===== src/rtl/clock_time_controller.sv =====
// HH:MM:SS BCD timekeeper with RUN/SET_HR/SET_MIN editing, hold-to-repeat increment and field blink.
// Outputs update one clk after the sampled tick or button edge; buttons are level inputs, no backpressure.
module clock_time_controller #(
   parameter int HOLD_SCAN   = 5000,
   parameter int REPEAT_SCAN = 1000
) (
   input  logic       clk,
   input  logic       rst,
   input  logic       tick_1hz,
   input  logic       tick_scan,
   input  logic       btn_mode,
   input  logic       btn_inc,
   output logic [7:0] hr_bcd,
   output logic [7:0] min_bcd,
   output logic [7:0] sec_bcd,
   output logic [1:0] mode,
   output logic       blank_hr,
   output logic       blank_min
);

   typedef enum logic [1:0] {
      RUN     = 2'd0,
      SET_HR  = 2'd1,
      SET_MIN = 2'd2
   } state_t;

   localparam int CNT_MAX = (HOLD_SCAN > REPEAT_SCAN) ? HOLD_SCAN : REPEAT_SCAN;
   localparam int CW      = $clog2(CNT_MAX + 1);

   state_t        state_q, state_d;
   logic          btn_mode_q, btn_inc_q, armed_q;
   logic [CW-1:0] hold_cnt_q, hold_cnt_d;
   logic          repeating_q, repeating_d;
   logic          blink_q, blink_d;
   logic [7:0]    hr_q, min_q, sec_q, hr_d, min_d, sec_d;
   logic          blank_hr_q, blank_min_q;
   logic          mode_edge, inc_edge, in_set, rpt_fire, bump;

   function automatic logic [7:0] bcd_inc(input logic [7:0] v, input logic [7:0] top);
      if (v == top)
         return 8'h00;
      if (v[3:0] == 4'd9)
         return {v[7:4] + 4'd1, 4'd0};
      return {v[7:4], v[3:0] + 4'd1};
   endfunction

   // armed_q masks the first cycle after reset so a button held through reset is not taken as an edge
   always_comb begin
      mode_edge = armed_q & btn_mode & ~btn_mode_q;
      inc_edge  = armed_q & btn_inc & ~btn_inc_q;
      in_set    = (state_q != RUN);
   end

   always_comb begin
      hold_cnt_d  = hold_cnt_q;
      repeating_d = repeating_q;
      rpt_fire    = 1'b0;
      if (!btn_inc || !in_set || mode_edge) begin
         hold_cnt_d  = '0;
         repeating_d = 1'b0;
      end else if (tick_scan) begin
         if (!repeating_q) begin
            if (hold_cnt_q == CW'(HOLD_SCAN - 1)) begin
               rpt_fire    = 1'b1;
               hold_cnt_d  = '0;
               repeating_d = 1'b1;
            end else begin
               hold_cnt_d = hold_cnt_q + CW'(1);
            end
         end else if (hold_cnt_q == CW'(REPEAT_SCAN - 1)) begin
            rpt_fire   = 1'b1;
            hold_cnt_d = '0;
         end else begin
            hold_cnt_d = hold_cnt_q + CW'(1);
         end
      end
   end

   // A mode edge wins over any increment landing in the same cycle
   assign bump = in_set & (inc_edge | rpt_fire) & ~mode_edge;

   always_comb begin
      state_d = state_q;
      hr_d    = hr_q;
      min_d   = min_q;
      sec_d   = sec_q;
      case (state_q)
         RUN: begin
            if (tick_1hz) begin
               sec_d = bcd_inc(sec_q, 8'h59);
               if (sec_q == 8'h59) begin
                  min_d = bcd_inc(min_q, 8'h59);
                  if (min_q == 8'h59)
                     hr_d = bcd_inc(hr_q, 8'h23);
               end
            end
            if (mode_edge)
               state_d = SET_HR;
         end
         SET_HR: begin
            if (mode_edge)
               state_d = SET_MIN;
            else if (bump)
               hr_d = bcd_inc(hr_q, 8'h23);
         end
         SET_MIN: begin
            if (mode_edge) begin
               state_d = RUN;
               sec_d   = 8'h00;
            end else if (bump) begin
               min_d = bcd_inc(min_q, 8'h59);
            end
         end
         default: state_d = RUN;
      endcase
   end

   always_comb begin
      blink_d = blink_q;
      if (state_d != state_q || bump)
         blink_d = 1'b0;
      else if (in_set && tick_1hz)
         blink_d = ~blink_q;
   end

   always_ff @(posedge clk or posedge rst) begin
      if (rst) begin
         state_q     <= RUN;
         btn_mode_q  <= 1'b0;
         btn_inc_q   <= 1'b0;
         armed_q     <= 1'b0;
         hold_cnt_q  <= '0;
         repeating_q <= 1'b0;
         blink_q     <= 1'b0;
         hr_q        <= 8'h00;
         min_q       <= 8'h00;
         sec_q       <= 8'h00;
         blank_hr_q  <= 1'b0;
         blank_min_q <= 1'b0;
      end else begin
         state_q     <= state_d;
         btn_mode_q  <= btn_mode;
         btn_inc_q   <= btn_inc;
         armed_q     <= 1'b1;
         hold_cnt_q  <= hold_cnt_d;
         repeating_q <= repeating_d;
         blink_q     <= blink_d;
         hr_q        <= hr_d;
         min_q       <= min_d;
         sec_q       <= sec_d;
         blank_hr_q  <= (state_d == SET_HR) & blink_d;
         blank_min_q <= (state_d == SET_MIN) & blink_d;
      end
   end

   assign hr_bcd    = hr_q;
   assign min_bcd   = min_q;
   assign sec_bcd   = sec_q;
   assign mode      = state_q;
   assign blank_hr  = blank_hr_q;
   assign blank_min = blank_min_q;

endmodule


===== config.mk =====
export PLATFORM = asap7
export DESIGN_NAME = clock_time_controller
export DESIGN_NICKNAME = d
export VERILOG_FILES = /design/src/rtl/clock_time_controller.sv
export SDC_FILE = /design/constraint.sdc
export NUM_CORES = 1
export LEC_CHECK = 0
export ABC_CLOCK_PERIOD_IN_PS = 690
export BUFFER_PORTS_ARGS = -buffer_cell BUFx4_ASAP7_75t_R
export CORE_UTILIZATION = 55
export CORNER = WC
export CTS_CLUSTER_SIZE = 14
export DETAILED_ROUTE_END_ITERATION = 12
export HOLD_SLACK_MARGIN = 3.0
export PLACE_DENSITY = 0.85
export SYNTH_ARGS = -nofsm -noshare
export SYNTH_HDL_FRONTEND = slang
export SYNTH_SLANG_ARGS = --single-unit

===== constraint.sdc =====
# times in ps, capacitances in fF
create_clock -name clk -period 690 [get_ports clk]
set_clock_uncertainty 10 [all_clocks]
set_input_delay 34.5 -clock clk [delete_from_list [all_inputs] [get_ports clk]]
set_output_delay 34.5 -clock clk [all_outputs]
set_load 0.5 [all_outputs]

==> results of run 1 <==
path summary, 6_finish.rpt:
kind	slack [ps]	cells after the start	to
worst min-delay path	10	3	hold_cnt_q[0]
worst max-delay path	126	6	hr_bcd[6]
worst min register to register	76	1	min_bcd[3]
min in group asynchronous	18	4	min_bcd[2]
max in group asynchronous	476	5	sec_bcd[7]
worst max register to register	126	6	hr_bcd[6]
report_power, final:
group / leakage, nW / internal (mW) / switching (mW)
clock: 10.1 / 0.0107 / 0.0195
combinational: 358 / 0.0646 / 0.0494
sequential: 101 / 0.0713 / 0.0206
total: 469 / 0.147 / 0.0895
layer usage:
layer / track usage (%) / wire, µm
M7: 0 / 0
M6: 0 / 0
M3: 15.91 / 339
M4: 2.402 / 60
M5: 2.191 / 16
M2: 16.69 / 249
logic make-up (layout without fill, tap and decap cells):
logic type,count (synthesis),in the layout
and+or+nand+nor,102,102
AOI/OAI and AO/OA,55,55
buffers and inverters,51,89
DFF,46,46
xor gates and xnor gates,16,16
other,1,47
registers in the layout, summed over array words and instances (netlist names):
signal	cells
sec_bcd	8
blink_q	1
mode	2
hold_cnt_q	13
hr_bcd	8
blank_hr	1
repeating_q	1
btn_inc_q	1
blank_min	1
btn_mode_q	1
min_bcd	8
armed_q	1
placed cells by master (no fill, tap or decap), types with 2 or more instances in the layout:
cell type    count
OR5x1            3
AND4x1          12
AND3x1          18
BUFx2           15
INVx2            2
OA21x2           7
OR4x1            6
BUFx4           33
XNOR2x1          3
OR2x2            5
OA211x2         12
TIEHIx1         47
AO221x1          2
DFFASRHQNx1     46
XNOR2x2          8
AO21x1          11
XOR2x2           5
OR3x1           14
OAI21x1         12
NAND2x1          7
AOI21x1          3
NOR2x1          11
INVx3            2
AND5x1           3
AO32x1           3
AND2x2          13
AND2x4           2
INVx1           36
AO21x2           2
AND4x2           2
stage by stage:
stage | instance area [µm²] | power [mW] | hold slack [ps] | utilization, % | instances
after floorplan | 41.07 | 0.1798 | 5.643 | - | 317
after global placement | 45.05 | 0.2050 | 44.77 | 66.45 | 398
after detailed placement | 45.05 | 0.2074 | 44.99 | 66.45 | 398
after CTS | 46.39 | 0.2377 | 7.147 | 68.43 | 415
after global routing | 46.39 | 0.2465 | 4.683 | 68.43 | 415
final | 46.39 | 0.2366 | 10.09 | 68.43 | 415
cell type report:
type	instances	area share [%]
tie	47	4.431
tap	60	3.771
sequential	46	37.59
clock inverter	2	0.3143
timing repair buffer	43	8.831
multi-input combinational	173	40.26
inverter	38	3.646
clock buffer	6	1.163
worst max-delay path: cells and delay by family, from the launching register on:
kind / cells / cell delay [ps]
compound gates: 4 / 282
flops: 1 / 160
simple gates: 2 / 86
==> run metrics, run 1 <==
outcome finished, final reports clean; actual slew at the worst max-slew pin 190.4 ps; Slew headroom 40.51%; pwr/cell area 5100 mW/mm²; n_diodes 0; TritonCTS buffer count 5; CTS sink cnt 46; XOR/XNOR Fraction of Synth Area 6.682%; Hold Fails Final Rpt 0; Seq/Total Area, Yosys 44.64%; #FFs+latches synth 46; Synth top cells by count DFFASRHQNx1, INVx1, AND3x1; most frequent cell after synthesis DFFASRHQNx1; Critical Path Most Common Cell OA211x2; final setup vio count 0; post-route minimum period 563.6 ps; mean routed wirelength per cell 1.602 µm; Post-Place Setup Slack 135.7 ps; required time worst endpoint 739 ps; maximum VDD drop 1208 µV; Yosys Warn Count 1; Synth area leader DFFASRHQNx1; Most used DFF post-synth DFFASRHQNx1; vias per cell 6.622; die height 10.43 µm; Register Area 17.44 µm²; root buf cell BUFx2; share of the synthesized area in the top cell type 44.64%; total die area 108.7 µm²; max_cap viols 0; RSZ-0062 raised after global routing no; Post-DP HPWL 524.3 µm; share of layout cells above drive strength 1 32.39%; hold_sp tick_scan; Port Buffers 33; CTS tree built; Clock Latency Late Sink 85 ps; ys async rst share 100.0%; Top Ports 34; first-pass GRT wire length 1.098 mm; maximum clock frequency 1774 MHz; CP Launch Point mode[1]; CTS clk-pin slew, worst paths 61 ps; Post-Syn Area 39.06 µm²; fin. max-slew vios 0; WL final 665 µm; fillcell total 377; pin count of the biggest net entering global routing 29; Critical Path Max Stage Delay 160 ps; Post CTS Setup Buffer Count 0; Max H-tree Level 2; largest family of logic cells by synthesized area simple AND/OR/NAND/NOR gates; Reg2Reg Launch Point mode[1]; setup_tns 0 ps; core area 67.80 µm²; Synth Instances 271; worst-path fanout max 13; Distinct cells, synth 40; # DRC 0; Slowest-stage cell, CP DFFASRHQNx1; DR iter-0 viols 47; Initial Util 57.61%; Setup CP Type reg2reg; via total after detailed routing 2748; CTS max path bufs 2; cts hold-fix bufs 9; vias in the first global route 2489; Final nets 360; antenna-violating nets left 0; Setup crit start kind flip-flop; RD Place Congestion 0.5418; compound-cell area share of the yosys netlist 15.60%; Hold WC Path Type in2reg; synth top area cells DFFASRHQNx1, INVx1, AND3x1; Die W 10.43 µm; CP Cell Sequence NAND2x2 > OA211x2 > OA211x2 > OA21x2 > NAND2x1 > AO221x1; CTS resizes 0; area grow syn2layout 18.78%; area share of fa/ha/maj cells after synthesis 0%; final worst slack 126.4 ps; CP Data Arrival Time 613 ps; GRT Residual Overflow 0; nature of the critical path endpoint flip-flop; period utilization 81.68%; simple-gate share of the synthesized area 25.53%; gr usage total 7.634%; Pleak 469.4 nW; 1st-pass router iterations 2; syn avg cell area 0.1441 µm²; multi-input logic area 18.68 µm²; standard-cell rows 30
Power figures use the tool's default switching activity.
==> inputs of run 2 (changes only) <==
==> config.mk (replaced) <==
export PLATFORM = asap7
export DESIGN_NAME = clock_time_controller
export DESIGN_NICKNAME = d
export VERILOG_FILES = /design/src/rtl/clock_time_controller.sv
export SDC_FILE = /design/constraint.sdc
export NUM_CORES = 1
export LEC_CHECK = 0
export ABC_CLOCK_PERIOD_IN_PS = 465
export BUFFER_PORTS_ARGS = -buffer_cell BUFx4_ASAP7_75t_R
export CORE_UTILIZATION = 53
export CORNER = WC
export CTS_CLUSTER_SIZE = 14
export DETAILED_ROUTE_END_ITERATION = 12
export HOLD_SLACK_MARGIN = 3.0
export PLACE_DENSITY = 0.86
export SYNTH_ARGS = -nofsm -noshare
export SYNTH_HDL_FRONTEND = slang
export SYNTH_SLANG_ARGS = --single-unit
==> constraint.sdc (replaced) <==
# times in ps, capacitances in fF
create_clock -name clk -period 465 [get_ports clk]
set_clock_uncertainty 10 [all_clocks]
set_input_delay 23.25 -clock clk [delete_from_list [all_inputs] [get_ports clk]]
set_output_delay 23.25 -clock clk [all_outputs]
set_load 0.5 [all_outputs]
==> run metrics, run 2 (same netlist as run 1, synthesis figures left out) <==
GRT Residual Overflow 0; post-route minimum period 462.4 ps; most common cell after layout, fill and taps aside BUFx2; max_cap viols 0; via total after detailed routing 2986; WL final 731 µm; Top Ports 34; RD Place Congestion 0.5785; 1st-pass router iterations 4; Final nets 404; total die area 112.0 µm²; Post-DP HPWL 555.3 µm; share of layout cells above drive strength 1 40.35%; M2 wire length 255 µm; CTS max path bufs 2; Hold WC Path Type in2async; pwr/cell area 7407 mW/mm²; vias per cell 6.477; actual slew at the worst max-slew pin 210.5 ps; Pleak 540.4 nW; required time worst endpoint 513 ps; first-pass GRT wire length 1.230 mm; fin util 69.89%; DR iter-0 viols 82; standard-cell rows 31; # DRC 0; most frequent cells in the layout BUFx2, TIEHIx1, DFFASRHQNx1; RSZ-0062 raised after global routing yes; total placed cells including tap cells 433; Setup crit start kind flip-flop; fillcell total 371; maximum clock frequency 2162 MHz; Pwr Total 0.3697 mW; final worst slack 2.556 ps; Die W 10.58 µm; final setup vio count 0; Slew headroom 34.22%; vias in the first global route 2838; fin cells 461; Post-Place Setup Slack -0.8419 ps; Initial Util 54.70%; CP Data Arrival Time 510 ps; gr usage total 8.313%; maximum VDD drop 2171 µV; M4 wire len 63 µm; pin count of the biggest net entering global routing 33; die height 10.58 µm; Hold Fails Final Rpt 0; CTS sink cnt 46; worst-path fanout max 3; max reg flops 13; nature of the critical path endpoint flip-flop; routed wire length on M3 392 µm; most flop-heavy register hold_cnt_q; Port Buffers 33; TritonCTS buffer count 5; Setup CP Type reg2reg; Top Metal Used M5; period utilization 99.45%; core area 71.41 µm²; fin. max-slew vios 0; antenna-violating nets left 0; n_diodes 0; outcome finished, final reports clean; Clock Latency Late Sink 83 ps; mean routed wirelength per cell 1.586 µm; CTS tree built; root buf cell BUFx2; CTS clk-pin slew, worst paths 61 ps; Max H-tree Level 2; r2r worst-path depth 6; area grow syn2layout 27.77%
-- run 2: changes by cell type in the layout (fill, tap and decap cells not counted), sizes merged --
cell,previous run,this run
BUF,49,94
INV,40,39
-- run 2: worst paths after layout --
check | start | end | slack, ps
worst max-delay path | hold_cnt_q[1] | hold_cnt_q[9] | 3
worst min-delay path | rst | sec_bcd[5] | 6
worst max register to register | hold_cnt_q[1] | hold_cnt_q[9] | 3
worst min register to register | min_bcd[7] | min_bcd[7] | 82
max in group asynchronous | rst | min_bcd[0] | 296
min in group clk | btn_inc | btn_inc_q | 14
-- run 2: worst max-delay path, cell delays in order, from the launching register on --
cell and delay, ps:
DFFASRHQNx1 118, OR3x1 57, OR3x1 51, AO21x1 39, OR5x1 76, XOR2x2 60
AND2x4 26
-- run 2: layout make-up --
type	count	area [µm²]	share of cell area (%)
Timing Repair Buffer	87	7.538	15.10
Tap cell	62	1.808	3.623
Tie cell	47	2.056	4.119
Sequential cell	46	17.44	34.94
Clock inverter	1	0.07290	0.1461
Inverter	38	1.691	3.389
Multi-Input combinational cell	173	18.79	37.66
Clock buffer	7	0.5103	1.022
-- run 2: timing repair --
action                                 4_1_cts  5_1_grt
pin swaps                                    2        6
endpoints found under the hold margin       37        0
gates resized for setup                      2        4
setup buffers                                3        8
hold buffers                                 9        0
cloned                                       0        0
setup endpoints to repair                    9       10
-- run 2: layer usage --
| metal | global-route usage (%) | vias up |
|---|---|---|
| M7 | 0 | - |
| M6 | 0 | 0 |
| M1 | - | 1142 |
| M2 | 17.48 | 1636 |
| M5 | 2.265 | 0 |
| M3 | 18.05 | 184 |
| M4 | 2.504 | 24 |
-- run 2: stage by stage --
step / instance area, µm² / hold WS, ps / setup TNS, ps
3_3_place_gp: 47.56 / 33.55 / 0
5_1_grt: 49.91 / 8.371 / -22.78
3_5_place_dp: 47.56 / 33.69 / -0.8419
6_report: 49.91 / 6.256 / 0
2_1_floorplan: 41.07 / -5.607 / -12.70
4_1_cts: 49.12 / 9.817 / 0
-- run 2: report_power, final --
group	switching, mW	internal (mW)
logic	0.0916	0.112
registers	0.0188	0.106
clock network	0.0284	0.0126
==> inputs of run 3 (changes only) <==
--- a/config.mk
+++ b/config.mk
@@ -13,6 +13,7 @@
 export DETAILED_ROUTE_END_ITERATION = 12
 export HOLD_SLACK_MARGIN = 3.0
 export PLACE_DENSITY = 0.86
+export SETUP_SLACK_MARGIN = 40.0
 export SYNTH_ARGS = -nofsm -noshare
 export SYNTH_HDL_FRONTEND = slang
 export SYNTH_SLANG_ARGS = --single-unit
==> run metrics, run 3 (same netlist as run 1, synthesis figures left out) <==
1st-pass router iterations 2; outcome finished, final reports clean; RSZ-0062 raised after global routing yes; max reg flops 13; final setup vio count 0; root buf cell BUFx2; Pleak 572.4 nW; die height 10.58 µm; combinational fraction of design power 55.6%; maximum clock frequency 2166 MHz; post-route minimum period 461.6 ps; GRT Residual Overflow 0; standard-cell rows 31; nature of the critical path endpoint flip-flop; fin cells 475; TritonCTS buffer count 5; Final nets 418; fin util 72.03%; # DRC 0; hold_sp btn_mode; required time worst endpoint 520 ps; maximum VDD drop 2533 µV; Port Buffers 33; reg-to-reg endpoint hold_cnt_q[9]; CP Launch Point hold_cnt_q[0]; R2R Setup Slk 3 ps; core area 71.41 µm²; vias in the first global route 2824; vias per cell 6.547; n_diodes 0; actual slew at the worst max-slew pin 147.9 ps; pwr/cell area 7476 mW/mm²; area grow syn2layout 31.69%; Reg2Reg Launch Point hold_cnt_q[0]; CTS sink cnt 46; Max H-tree Level 2; WL final 771 µm; CTS clk-pin slew, worst paths 64 ps; RD Place Congestion 0.5588; Sw Share 37.66%; Setup crit start kind flip-flop; Post-DP HPWL 560.8 µm; fin. max-slew vios 0; Pwr Total 0.3846 mW; CTS max path bufs 2; Setup CP Type reg2reg; via total after detailed routing 3110; share of layout cells above drive strength 1 43.58%; most common cell after layout, fill and taps aside BUFx2; total placed cells including tap cells 433; Clock Latency Late Sink 84 ps; Switch Pwr 0.1448 mW; antenna-violating nets left 0; CTS tree built; Hold Fails Final Rpt 0; period utilization 99.26%; most flop-heavy register hold_cnt_q; DR iter-0 viols 113; max_cap viols 0; hold-critical path depth 4; Worst Hold Endpoint btn_mode_q; CP Data Arrival Time 516 ps; Int Power 0.2392 mW; total die area 112.0 µm²; mean routed wirelength per cell 1.623 µm; clock share of power 11.7%; pin count of the biggest net entering global routing 27; Initial Util 54.70%; gr usage total 8.549%; Die W 10.58 µm; Seq pwr share 32.7%; most frequent cells in the layout BUFx2, TIEHIx1, DFFASRHQNx1; Top Ports 34; Slew headroom 53.78%; worst-path fanout max 3; first-pass GRT wire length 1.259 mm; Hold WC Path Type in2reg; r2r worst-path depth 6
==> run 3: worst max-delay path by stage <==
stage | endpoint | cells past startpoint
4_1_cts | hold_cnt_q[9] | 6
3_3_place_gp | sec_bcd[7] | 7
3_5_place_dp | min_bcd[7] | 7
5_1_grt | hold_cnt_q[9] | 6
2_1_floorplan | hold_cnt_q[9] | 7
6_report | hold_cnt_q[9] | 6
==> run 3: metal layers <==
metal  vias up  wire length (µm)  GRT usage, %
M2        1713               268         18.88
M5           0                21         2.190
M1        1173                 -             -
M7           -                 0             0
M4          25                72         2.068
M6           0                 0             0
M3         199               408         18.33
==> run 3: worst max-delay path: stages, from the launching register on <==
cell and delay, ps:
DFFASRHQNx1 119, OR3x1 57, OR3x1 52, AO21x1 40, OR5x1 77, XOR2x2 60, AND2x4 27
==> run 3: final cells by class <==
type	count	area, µm²
Sequential cell	46	17.44
Clock inverter	2	0.1458
Inverter	38	1.720
Multi-Input combinational cell	174	19.10
Clock buffer	6	0.5395
Timing Repair Buffer	100	8.631
Tap cell	62	1.808
Tie cell	47	2.056
Fill cell	365	19.97
==> run 3: power groups by stage <==
stage	Combinational, mW	Sequential, mW	Clock (mW)
after CTS	0.208	0.125	0.0456
after global placement	0.192	0.127	0
after detailed placement	0.195	0.128	0
final	0.214	0.126	0.0450
after global routing	0.223	0.128	0.0476
after floorplan	0.139	0.129	0
==> run 3: repair_timing <==
action | CTS | global route
endpoints found under the hold margin | 26 | 0
cloned | 1 | 0
setup endpoints to repair | 26 | 29
hold buffers | 10 | 0
resized for setup | 8 | 6
pin swaps | 22 | 19
setup buffers | 12 | 11
==> run 3: metrics by stage <==
stage	hold WS (ps)	TNS, ps	worst slack [ps]	cell area, µm²
after detailed placement	33.64	0	2.624	47.76
after global routing	6.480	-10.54	-4.300	51.44
after global placement	33.58	0	10.79	47.76
final	11.70	0	3.418	51.44
after floorplan	-5.607	-10.07	-8.926	41.31
after CTS	7.959	0	6.578	50.53
